[config.mk]
export PLATFORM = ihp-sg13g2
export DESIGN_NAME = dbus_timer_flat
export DESIGN_NICKNAME = d
export VERILOG_FILES = /design/src/rtl/dbus_timer_if.sv /design/src/rtl/dbus_timer.sv /design/src/flat_wrapper.sv
export SDC_FILE = /design/constraint.sdc
export NUM_CORES = 1
export LEC_CHECK = 0
export ABC_AREA = 0
export BUFFER_PORTS_ARGS = -buffer_cell sg13g2_buf_2
export CORE_AREA = 22 22 186 140
export CTS_CLUSTER_DIAMETER = 40
export DETAILED_ROUTE_END_ITERATION = 16
export DIE_AREA = 0 0 208 162
export GPL_ROUTABILITY_DRIVEN = 1
export PLACE_DENSITY = 0.75
export RECOVER_POWER = 50
export SLEW_MARGIN = 15
export SYNTH_ARGS = -nofsm -noshare
export SYNTH_HDL_FRONTEND = slang
export SYNTH_SLANG_ARGS = --single-unit
[constraint.sdc]
create_clock -name CLK -period 1.55 [get_ports CLK]
set_input_delay 0.0775 -clock CLK [delete_from_list [all_inputs] [get_ports CLK]]
set_output_delay 0.0775 -clock CLK [all_outputs]
set_load 0.02 [all_outputs]
[src/rtl/dbus_timer_if.sv]
// Data-memory bus bundle between the core and the dbus_timer responder.
//   master : core side; drives address, write data and strobes, receives read data,
//            hit and irq.
//   slave  : timer side; the mirror image.
// Signals:
//   daddr    [31:0] byte address
//   ddata_w  [31:0] write data
//   MemWrite        write strobe, one word per cycle while high
//   MemRead         read strobe
//   ddata_r  [31:0] read data, zero when the access is outside the window
//   hit             access decodes to the timer window
//   irq             level interrupt, active-high
interface dbus_timer_if;
  logic [31:0] daddr;
  logic [31:0] ddata_w;
  logic        MemWrite;
  logic        MemRead;
  logic [31:0] ddata_r;
  logic        hit;
  logic        irq;

  modport master (
    output daddr,
    output ddata_w,
    output MemWrite,
    output MemRead,
    input  ddata_r,
    input  hit,
    input  irq
  );

  modport slave (
    input  daddr,
    input  ddata_w,
    input  MemWrite,
    input  MemRead,
    output ddata_r,
    output hit,
    output irq
  );
endinterface

[src/rtl/dbus_timer.sv]
// Memory-mapped timer on the core data bus, sitting in parallel with the data RAM.
// Four word registers in a 16-byte window at BASE_ADDR:
//   0x0 CTRL    [0] EN, [1] AUTO, [2] IE, [15:8] PRESCALE
//   0x4 COUNT   32-bit up-counter
//   0x8 COMPARE match value
//   0xC STATUS  [0] MATCH (write 1 to clear), [1] RUN (mirrors EN)
// Ports:
//   CLK    system clock, rising edge
//   RESET  synchronous, active-high
//   bus    dbus_timer_if.slave (daddr, ddata_w, MemWrite, MemRead, ddata_r, hit, irq)
// ddata_r is zero unless this window is read, so it can be ORed with the RAM output.
// Build option: define DBUS_TIMER_PRESCALER_EN to include the PRESCALE field and the
// 8-bit prescale counter; without it every enabled cycle is a tick and CTRL[15:8]
// reads 0.
module dbus_timer #(
  parameter logic [31:0] BASE_ADDR = 32'h0000_2000
) (
  input logic         CLK,
  input logic         RESET,
  dbus_timer_if.slave bus
);

  typedef enum logic [1:0] {
    RegCtrl    = 2'd0,
    RegCount   = 2'd1,
    RegCompare = 2'd2,
    RegStatus  = 2'd3
  } reg_sel_e;

  logic        en_q, en_d;
  logic        auto_q, auto_d;
  logic        ie_q, ie_d;
  logic        match_q, match_d;
  logic [31:0] count_q, count_d;
  logic [31:0] compare_q, compare_d;
`ifdef DBUS_TIMER_PRESCALER_EN
  logic [7:0]  presc_q, presc_d;
  logic [7:0]  pcnt_q, pcnt_d;
`endif

  logic        hit;
  logic        wr;
  reg_sel_e    sel;
  logic        wr_ctrl, wr_count, wr_compare, wr_status;
  logic        tick;
  logic        match_hit;
  logic [31:0] rdata;

  // Byte lane bits are irrelevant to a word-only register file.
  logic        unused_addr;
  assign unused_addr = ^bus.daddr[1:0];

  assign hit = (bus.daddr[31:4] == BASE_ADDR[31:4]) && (bus.MemRead || bus.MemWrite);
  assign wr  = hit && bus.MemWrite;
  assign sel = reg_sel_e'(bus.daddr[3:2]);

  assign wr_ctrl    = wr && (sel == RegCtrl);
  assign wr_count   = wr && (sel == RegCount);
  assign wr_compare = wr && (sel == RegCompare);
  assign wr_status  = wr && (sel == RegStatus);

`ifdef DBUS_TIMER_PRESCALER_EN
  assign tick = en_q && (pcnt_q == presc_q);
`else
  assign tick = en_q;
`endif

  // Compare uses the pre-edge COUNT even when the bus overwrites COUNT this cycle.
  assign match_hit = tick && (count_q == compare_q);

  always_comb begin
    en_d      = en_q;
    auto_d    = auto_q;
    ie_d      = ie_q;
    match_d   = match_q;
    count_d   = count_q;
    compare_d = compare_q;
`ifdef DBUS_TIMER_PRESCALER_EN
    presc_d   = presc_q;
    // Counter idles at 0 while disabled and restarts on any CTRL write.
    if (!en_q || tick || wr_ctrl) begin
      pcnt_d = 8'd0;
    end else begin
      pcnt_d = pcnt_q + 8'd1;
    end
`endif

    // W1C first so a same-cycle match set takes precedence below.
    if (wr_status && bus.ddata_w[0]) begin
      match_d = 1'b0;
    end

    if (tick) begin
      if (match_hit) begin
        match_d = 1'b1;
        if (auto_q) begin
          count_d = 32'd0;
        end else begin
          en_d = 1'b0;
        end
      end else begin
        count_d = count_q + 32'd1;
      end
    end

    // Bus writes last: they override the tick's COUNT update and one-shot EN clear.
    if (wr_ctrl) begin
      en_d   = bus.ddata_w[0];
      auto_d = bus.ddata_w[1];
      ie_d   = bus.ddata_w[2];
`ifdef DBUS_TIMER_PRESCALER_EN
      presc_d = bus.ddata_w[15:8];
`endif
    end
    if (wr_count) begin
      count_d = bus.ddata_w;
    end
    if (wr_compare) begin
      compare_d = bus.ddata_w;
    end
  end

  always_ff @(posedge CLK) begin
    if (RESET) begin
      en_q      <= 1'b0;
      auto_q    <= 1'b0;
      ie_q      <= 1'b0;
      match_q   <= 1'b0;
      count_q   <= 32'd0;
      compare_q <= 32'd0;
`ifdef DBUS_TIMER_PRESCALER_EN
      presc_q   <= 8'd0;
      pcnt_q    <= 8'd0;
`endif
    end else begin
      en_q      <= en_d;
      auto_q    <= auto_d;
      ie_q      <= ie_d;
      match_q   <= match_d;
      count_q   <= count_d;
      compare_q <= compare_d;
`ifdef DBUS_TIMER_PRESCALER_EN
      presc_q   <= presc_d;
      pcnt_q    <= pcnt_d;
`endif
    end
  end

  always_comb begin
    rdata = 32'd0;
    if (hit && bus.MemRead) begin
      unique case (sel)
`ifdef DBUS_TIMER_PRESCALER_EN
        RegCtrl:    rdata = {16'd0, presc_q, 5'd0, ie_q, auto_q, en_q};
`else
        RegCtrl:    rdata = {29'd0, ie_q, auto_q, en_q};
`endif
        RegCount:   rdata = count_q;
        RegCompare: rdata = compare_q;
        RegStatus:  rdata = {30'd0, en_q, match_q};
        default:    rdata = 32'd0;
      endcase
    end
  end

  assign bus.ddata_r = rdata;
  assign bus.hit     = hit;
  assign bus.irq     = match_q && ie_q;

endmodule

[src/flat_wrapper.sv]
// flat-port wrapper written by rule: the top's interface ports become plain ports
module dbus_timer_flat 
#(
  parameter logic [31:0] BASE_ADDR = 32'h0000_2000
)
  (CLK, RESET, bus_daddr, bus_ddata_w, bus_MemWrite, bus_MemRead, bus_ddata_r, bus_hit, bus_irq);
  dbus_timer_if bus_i ();
  input logic CLK;
  input logic RESET;
  input wire logic [$bits(bus_i.daddr)-1:0] bus_daddr;
  input wire logic [$bits(bus_i.ddata_w)-1:0] bus_ddata_w;
  input wire logic [$bits(bus_i.MemWrite)-1:0] bus_MemWrite;
  input wire logic [$bits(bus_i.MemRead)-1:0] bus_MemRead;
  output wire logic [$bits(bus_i.ddata_r)-1:0] bus_ddata_r;
  output wire logic [$bits(bus_i.hit)-1:0] bus_hit;
  output wire logic [$bits(bus_i.irq)-1:0] bus_irq;
  assign bus_i.daddr = bus_daddr;
  assign bus_i.ddata_w = bus_ddata_w;
  assign bus_i.MemWrite = bus_MemWrite;
  assign bus_i.MemRead = bus_MemRead;
  assign bus_ddata_r = bus_i.ddata_r;
  assign bus_hit = bus_i.hit;
  assign bus_irq = bus_i.irq;
  dbus_timer #(.BASE_ADDR(BASE_ADDR)) u_core (.CLK(CLK), .RESET(RESET), .bus(bus_i));
endmodule
==> results of run 1 <==
logic make-up after synthesis:
group	Yosys count	share of synthesized area
AO/OA/AOI/OAI	140	0.1578
XOR/XNOR	35	0.05503
buffers and inverters	95	0.1140
flip-flops	68	0.3608
multiplexers	20	0.04363
other	1	0.0007862
AND/OR/NAND/NOR	283	0.2679
path summary, 6_finish.rpt:
kind                   startpoint             endpoint  slack, ns  depth (start not counted)
max          u_core.compare_q[23]    u_core.count_q[1]      -0.08                          9
min                         RESET   u_core.count_q[18]       0.05                          4
max reg2reg  u_core.compare_q[23]    u_core.count_q[1]      -0.08                          9
min reg2reg   u_core.compare_q[9]  u_core.compare_q[9]       0.32                          2
layer usage:
metal / share of wire / GRT usage / vias to the layer above
Metal2: 0.48 / 0.2356 / 2556
Metal4: 0.076 / 0.006882 / 16
Metal5: 0.0054 / 0.0006285 / -
Metal3: 0.44 / 0.1646 / 315
Metal1: - / - / 2820
power by group through the flow:
| stage | Combinational, uW | Clock [uW] | Sequential, uW |
|---|---|---|---|
| floorplan | 61.8 | 0 | 2400 |
| global placement | 149 | 0 | 2400 |
| detailed placement | 153 | 0 | 2400 |
| CTS | 203 | 2250 | 2380 |
| global route | 227 | 2320 | 2380 |
| finish | 210 | 2220 | 2380 |
worst max-delay path, cell delays in order, from the launching register on:
cell      delay, ns
dfrbpq_2       0.19
xnor2_1        0.16
nand4_1        0.19
nor4_2         0.20
nand2_2        0.09
o21ai_1        0.18
buf_4          0.17
buf_2          0.09
a221oi_1       0.10
nor3_1         0.12
synth_stat cells, types with 10 or more instances:
library cell  count
mux2_1           18
nand2_1          88
nand4_1          16
buf_2            14
and4_1           10
xnor2_1          33
a22oi_1          48
buf_4            10
nand3_1          16
inv_1            19
a221oi_1         16
nor2_1           69
nor2b_1          13
nor4_1           14
dfrbpq_1         68
and2_1           11
buf_8            16
o21ai_1          25
buf_1            35
nor3_1           28
a21oi_1          47
flip-flops by register name (all words and copies together) (netlist names):
signal and flops:
u_core.auto_q 1, u_core.en_q 1, u_core.ie_q 1, u_core.count_q 32, u_core.compare_q 32, u_core.match_q 1
repair_timing:
action,4_1_cts,5_1_grt
resized for setup,12,28
hold endpoints to repair,46,0
pin swaps,37,49
hold buffers,32,0
setup buffers,11,20
endpoints found under the setup margin,15,51
cell type report:
cell class / instances / area, sq um / area share
timing repair buffer: 278 / 2658 / 0.2158
multi-input combinational: 478 / 4892 / 0.3971
inverter: 19 / 103.4 / 0.008396
clock inverter: 12 / 65.32 / 0.005303
tie: 68 / 493.5 / 0.04006
clock buffer: 17 / 749.3 / 0.06083
sequential: 68 / 3357 / 0.2725
through the flow:
stage	setup slack, ns	setup TNS, ns	total power, uW
after floorplan	0.09371	0	2459
after global placement	0.01029	0	2546
after detailed placement	-0.07502	-0.2949	2550
after CTS	-0.05741	-0.1301	4828
after global routing	-0.1381	-1.961	4923
final	-0.07528	-0.5458	4811
==> metrics.csv, run 1 <==
metric,value,unit
status,"complete, but fails checks",
failing checks,"fanout limit, setup timing",
wl on Metal2,12.10,mm
cells taking the most area after synthesis,"dfrbpq_1, nand2_1, a22oi_1, nor2_1, xnor2_1",
final instance count without filler cells,940,
part of the total power dissipated in combinational logic,0.044,
overflow left after global routing,0,
area grow syn2layout,33.41,%
summed area of non-filler cells in the final layout,0.01232,sq mm
length of routed Metal4 wiring,1.932,mm
mean instance size in the synthesized netlist,14.38,sq um
root buffer cell,buf_8,
Clock Latency Late Sink,0.29,ns
number of rows in the core area,31,
Synth top area share,0.3608,
Die Outline Area,0.03370,sq mm
power density cells,390.5,mW/mm^2
first-pass GRT wire length,38.45,mm
antenna diode instance count,0,
worst clock skew,0.002687,ns
Pre-antenna DRT Iters,5,
arrival time reported for the critical path endpoint,1.78,ns
leakage dissipation,0.4987,uW
highest-count cells in the layout ignoring fill and taps,"buf_1, buf_2, nand2_1",
count of unique library cells instantiated by Yosys,35,
Critical Path Fanout Max,4,
clock tree from TritonCTS,done,
Placed Cells incl. Taps,854,
number of remaining DRC errors,0,
VDD IR-drop max,11740,uV
critical setup path kind,reg2reg,
hold crit path type,in2reg,
Inserted Clock Buffers,17,
final-report max-slew violation count,0,
maximum count of clock buffers along a single path,2,
Critical Path RT,1.71,ns
post-layout utilization of the core,0.6422,
portion of the clock cycle consumed by the worst path in the final layout,1.049,
setup repair after global routing missed its margin,yes,
count of state elements after synthesis,68,
Final Hold Vio Count,0,
fill count,1016,
post-detailed-route wirelength per cell,26.99,um
number of max-fanout violations in the final report,1,
CTS Sinks,68,
part of the Yosys area used for sequential elements,0.3608,
sequential fraction of design power,0.494,
clock transition at the registers of the reported paths,0.03,ns
vias in the first global route,5740,
time the final worst path needs with I/O delays and setup,1.625,ns
clock share of power,0.462,
most area-hungry cell type in the Yosys netlist,dfrbpq_1,
total vias in the final route,5707,
Routability Congestion,0.5249,
share of total power consumed by net switching,0.1589,
placed cell area,0.01068,sq mm
Chip Height,162,um
IO Pins,102,
layout net count,998,
remaining antenna violation count,0,
# setup viols final,19,
number of well-tap cells placed,0,
"Top FF cell, synth",dfrbpq_1,
number of design-rule violations left by the first detailed-router iteration,354,
total wirelength of the detailed-routed design,25.37,mm
proportion of layout cells with a drive suffix above 1,0.1819,
number of instances in the synthesized netlist,642,
total of warnings raised by yosys,1,
Net Sw Power,764.2,uW
deepest level of the CTS H-tree,4,
most frequent standard cell in the layout excluding fill and tap cells,buf_1,
internal cell power,4046,uW
Avg Vias per Cell,6.071,
Port-buffer cells,99,
DPL Wire Length,20.07,mm
cell area after synthesis,0.009233,sq mm
final hold slack,0.05398,ns
Highest Clock Rate,615.3,MHz
startpoint type of the worst setup path,flop,
endpoint type of the worst setup path,flop,
die boundary width,208,um
global-route usage over all layers,0.09988,
final worst-path setup slack,-0.07528,ns
starting utilization of the core area,0.4814,
Metal3 Routed Length,11.20,mm
pin count of the biggest net entering global routing,17,
number of max-cap violations,0,
antenna violations before repair,0,
worst-margin pin slew,0.3459,ns
Worst slew margin,0.8621,
Core Footprint,0.01918,sq mm
Note: power is estimated with default switching activity, not from simulation.
==> run 2: changes to the inputs <==
Settings changed: PLACE_DENSITY 0.75 to 0.83.
==> run 2 against run 1 <==
Net effect:
- the flow still finishes with violations (fanout limit, setup timing)
- sequential share of layout area shrank 0.20 points
- final area up 0.52%
- count of clock-buffer cells in the layout unchanged
- maximum frequency rose by 1.2%
- clock power about the same
- wire length is 2.2% lower
==> metrics.csv, run 2 (synthesis gave the netlist of run 1 again) <==
metric,value,unit
critical setup path kind,reg2reg,
worst slack after detailed placement,-0.009785,ns
length of routed Metal4 wiring,1.165,mm
first-pass GRT wire length,37.71,mm
maximum count of clock buffers along a single path,2,
leakage dissipation,0.5058,uW
time the final worst path needs with I/O delays and setup,1.606,ns
setup repair after global routing missed its margin,yes,
overflow left after global routing,0,
number of well-tap cells placed,0,
fill count,983,
final-report max-slew violation count,0,
vias in the first global route,5717,
deepest level of the CTS H-tree,4,
Metal3 Routed Length,12.11,mm
Highest Clock Rate,622.7,MHz
startpoint type of the worst setup path,flop,
layout net count,997,
remaining antenna violation count,0,
number of max-fanout violations in the final report,1,
Chip Height,162,um
proportion of layout cells with a drive suffix above 1,0.1874,
CTS Sinks,68,
post-layout utilization of the core,0.6455,
# setup viols final,9,
sequential cell area in the final layout,0.003349,sq mm
total area of multi-input combinational cells,0.004922,sq mm
final worst-path setup slack,-0.05588,ns
clock tree from TritonCTS,done,
post-detailed-route wirelength per cell,26.42,um
clock transition at the registers of the reported paths,0.03,ns
highest-count cells in the layout ignoring fill and taps,"buf_1, buf_2, nand2_1",
Avg Vias per Cell,6.012,
total vias in the final route,5645,
Die Outline Area,0.03370,sq mm
power density cells,389.1,mW/mm^2
number of max-cap violations,0,
number of design-rule violations left by the first detailed-router iteration,323,
DPL Wire Length,19.51,mm
worst-margin pin slew,0.3164,ns
endpoint type of the worst setup path,flop,
VDD IR-drop max,12550,uV
Inserted Clock Buffers,17,
number of rows in the core area,31,
global-route usage over all layers,0.09831,
portion of the clock cycle consumed by the worst path in the final layout,1.036,
status,"complete, but fails checks",
Clock Latency Late Sink,0.30,ns
IO Pins,102,
most frequent standard cell in the layout excluding fill and tap cells,buf_1,
Final Hold Vio Count,0,
Critical Path Fanout Max,3,
antenna violations before repair,0,
Routability Congestion,0.5739,
Largest regs,"u_core.compare_q (32), u_core.count_q (32)",
number of remaining DRC errors,0,
failing checks,"fanout limit, setup timing",
die boundary width,208,um
Critical Path RT,1.71,ns
area grow syn2layout,34.09,%
pin count of the biggest net entering global routing,17,
arrival time reported for the critical path endpoint,1.76,ns
hold crit path type,in2reg,
Worst slew margin,0.8738,
Port-buffer cells,99,
root buffer cell,buf_8,
Core Footprint,0.01918,sq mm
wl on Metal2,11.53,mm
Pre-antenna DRT Iters,4,
total wirelength of the detailed-routed design,24.81,mm
antenna diode instance count,0,
worst clock skew,0.004773,ns
starting utilization of the core area,0.4814,
## run 2: changes by cell type in the layout (fill, tap and decap cells not counted), moves of 2 or more
cell	change
buf_1	-5
dfrbpq_1	+4
dfrbpq_2	-4
nor3_1	-3
nor3_2	+3
buf_4	+2
buf_8	+2
nor2_1	-2
nor2_2	+2
## run 2: per-stage QoR
stage                TNS, ns  hold slack, ns  cell area, sq um  std cells  total power [uW]
floorplan                  0          0.1879              9720        709              2459
CTS                        0      0.00004610             12170        929              4830
finish               -0.1402         0.01314             12380        939              4817
global placement           0          0.2633             10790        864              2549
global route          -1.226        0.004269             12380        939              4940
detailed placement  -0.01075          0.2651             10790        864              2550
## run 2: layer usage
metal | vias to the layer above | track usage | share of wire
Metal5 | - | 0 | 0
Metal4 | 0 | 0.0002647 | 0.047
Metal3 | 230 | 0.1735 | 0.49
Metal2 | 2599 | 0.2245 | 0.46
Metal1 | 2816 | - | -
## run 2: timing repair
| action | 4_1_cts | 5_1_grt |
|---|---|---|
| gates cloned | 0 | 0 |
| setup endpoints to repair | 6 | 56 |
| hold endpoints to repair | 47 | 0 |
| setup buffers | 4 | 10 |
| hold buffers | 32 | 0 |
| gates resized for setup | 4 | 36 |
| pin swaps | 7 | 62 |
## run 2: worst paths after layout
check	depth (start not counted)	from	endpoint	slack (ns)
worst max register to register	9	u_core.compare_q[25]	u_core.count_q[7]	-0.06
worst min register to register	2	u_core.compare_q[22]	u_core.compare_q[22]	0.32
worst max-delay path	9	u_core.compare_q[25]	u_core.count_q[7]	-0.06
worst min-delay path	3	bus_ddata_w[8]	u_core.compare_q[8]	0.01
## run 2: area by class of cell
cell class | instances | area share
multi-input cells | 478 | 0.3976
flip-flops and latches | 68 | 0.2705
repair buffers | 277 | 0.2179
clock buffers | 17 | 0.06052
tie cells | 68 | 0.03986
inverters | 19 | 0.008353
clock inverters | 12 | 0.005275
## run 2: where the power goes
group          internal (uW)  switching, uW  total, uW
Sequential              2380    0.000000889       2380
Combinational            103            109        212
Clock                   1570            662       2230
## run 2: worst max-delay path, cell delays in order, from the launching register on
cell	delay, ns
dfrbpq_1	0.22
xnor2_1	0.14
nand4_1	0.19
nor4_2	0.24
nand2_2	0.10
o21ai_1	0.13
buf_2	0.13
buf_1	0.09
a221oi_1	0.12
nor3_1	0.14
==> run 3: changes to the inputs <==
Settings changed: CELL_PAD_IN_SITES_DETAIL_PLACEMENT set to 0, CELL_PAD_IN_SITES_GLOBAL_PLACEMENT set to 1, CORE_AREA 22 22 186 140 to 22 22 205 154, DIE_AREA 0 0 208 162 to 0 0 227 176, PLACE_DENSITY 0.83 to 0.85, SLEW_MARGIN 15 to unset.
==> run 3 against run 2 <==
Net effect:
- the run still ends with fanout limit, setup timing unresolved
- critical path depth did not move
- final area rose by 0.35%
- sequential power barely moved
- via count fell by 2.9%
- maximum frequency rose by 2.0%
- count of clock-buffer cells in the layout did not move
- final cell count rose by 0.32%
- global-route usage fell by 1.3 points
- wire length rose by 2.9%
- largest cell class unchanged
==> metrics.csv, run 3 (synthesis gave the netlist of run 1 again) <==
metric,value,unit
status,"complete, but fails checks",
failing checks,"fanout limit, setup timing",
post-detailed-route wirelength per cell,27.11,um
IO Pins,102,
startpoint of the lowest-slack register-to-register path,u_core.count_q[8],
antenna violations before repair,0,
Worst slew margin,0.8891,
# setup viols final,9,
maximum count of clock buffers along a single path,2,
VDD IR-drop max,13890,uV
overflow left after global routing,0,
proportion of layout cells with a drive suffix above 1,0.1879,
Avg Vias per Cell,5.818,
setup repair after global routing missed its margin,yes,
Clock Latency Late Sink,0.30,ns
number of well-tap cells placed,0,
DPL Wire Length,20.70,mm
total design power,4822,uW
number of max-fanout violations in the final report,1,
portion of the clock cycle consumed by the worst path in the final layout,1.015,
CTS Sinks,68,
total wirelength of the detailed-routed design,25.54,mm
time the final worst path needs with I/O delays and setup,1.574,ns
sequential cell area in the final layout,0.003353,sq mm
total area of multi-input combinational cells,0.004906,sq mm
Inserted Clock Buffers,17,
Highest Clock Rate,635.3,MHz
arrival time reported for the critical path endpoint,1.74,ns
remaining antenna violation count,0,
area grow syn2layout,34.56,%
startpoint type of the worst setup path,flop,
cell depth of the worst flop-to-flop path,9,
root buffer cell,buf_8,
first-pass GRT wire length,38.43,mm
clock tree from TritonCTS,done,
Largest regs,"u_core.compare_q (32), u_core.count_q (32)",
antenna diode instance count,0,
Port-buffer cells,99,
Die Outline Area,0.03995,sq mm
global-route usage over all layers,0.08531,
setup slack on the worst flop-to-flop path,-0.02,ns
wl on Metal2,12.03,mm
pin count of the biggest net entering global routing,17,
die boundary width,227,um
final worst-path setup slack,-0.02394,ns
Chip Height,176,um
worst clock skew,0.002920,ns
total vias in the final route,5481,
leakage dissipation,0.7606,uW
cell count of the worst hold path,4,
vias in the first global route,5648,
power density cells,388.1,mW/mm^2
number of max-cap violations,0,
Pre-antenna DRT Iters,4,
Final Hold Vio Count,0,
Critical Path RT,1.72,ns
starting utilization of the core area,0.3929,
fill count,1393,
highest-count cells in the layout ignoring fill and taps,"buf_1, buf_2, nand2_1",
number of remaining DRC errors,0,
Core Footprint,0.02350,sq mm
post-layout utilization of the core,0.5286,
worst-margin pin slew,0.2782,ns
critical setup path kind,reg2reg,
start point of the critical path,u_core.count_q[8],
number of design-rule violations left by the first detailed-router iteration,302,
clock transition at the registers of the reported paths,0.03,ns
deepest level of the CTS H-tree,4,
hold path start,RESET,
hold crit path type,in2reg,
number of rows in the core area,34,
layout net count,1000,
endpoint type of the worst setup path,flop,
Routability Congestion,0.5170,
most frequent standard cell in the layout excluding fill and tap cells,buf_1,
Critical Path Fanout Max,4,
Metal3 Routed Length,12.40,mm
length of routed Metal4 wiring,1.092,mm
final-report max-slew violation count,0,
-- run 3: critical path, stage by stage (launching register included) --
cell,delay [ns]
dfrbpq_2,0.22
xnor2_1,0.16
nand4_1,0.18
nor4_2,0.22
nand2_2,0.08
o21ai_1,0.12
buf_2,0.15
buf_1,0.12
a221oi_1,0.09
nor3_1,0.10
-- run 3: layer usage --
layer,global-route usage,share of wire,up-vias
Metal1,-,-,2822
Metal2,0.1929,0.47,2482
Metal3,0.1524,0.49,173
Metal4,0,0.043,4
Metal5,0,0.00039,-
-- run 3: final timing paths --
kind | end
worst max-delay path | u_core.count_q[19]
worst min-delay path | u_core.count_q[18]
worst max register to register | u_core.count_q[19]
worst min register to register | u_core.compare_q[15]
-- run 3: where the power goes --
| group | internal [uW] | switching, uW |
|---|---|---|
| Sequential | 2380 | 0.000000847 |
| Clock | 1570 | 668 |
| Combinational | 103 | 107 |
-- run 3: through the flow --
step	setup slack, ns	instances	setup TNS [ns]	instance area (sq um)	hold slack (ns)
floorplan	0.09371	709	0	9720	0.1879
global placement	0.002217	861	0	10800	0.2624
detailed placement	-0.06034	861	-0.6138	10800	0.2647
CTS	0.0001098	928	0	12210	0.03216
global route	-0.1235	942	-2.428	12430	0.05636
finish	-0.02394	942	-0.07692	12430	0.05065
-- run 3: final cells by class --
cell class	count	share of cell area
tie	68	0.03972
sequential	68	0.2699
timing repair buffer	280	0.2217
clock buffer	17	0.06031
inverter	19	0.008324
clock inverter	12	0.005257
multi-input combinational	478	0.3949
-- run 3: repair_timing --
| action | 4_1_cts | 5_1_grt |
|---|---|---|
| pin swaps | 24 | 39 |
| setup buffers | 6 | 14 |
| endpoints found under the setup margin | 20 | 59 |
| resized for setup | 8 | 27 |
| endpoints found under the hold margin | 48 | 0 |
| hold buffers | 32 | 0 |
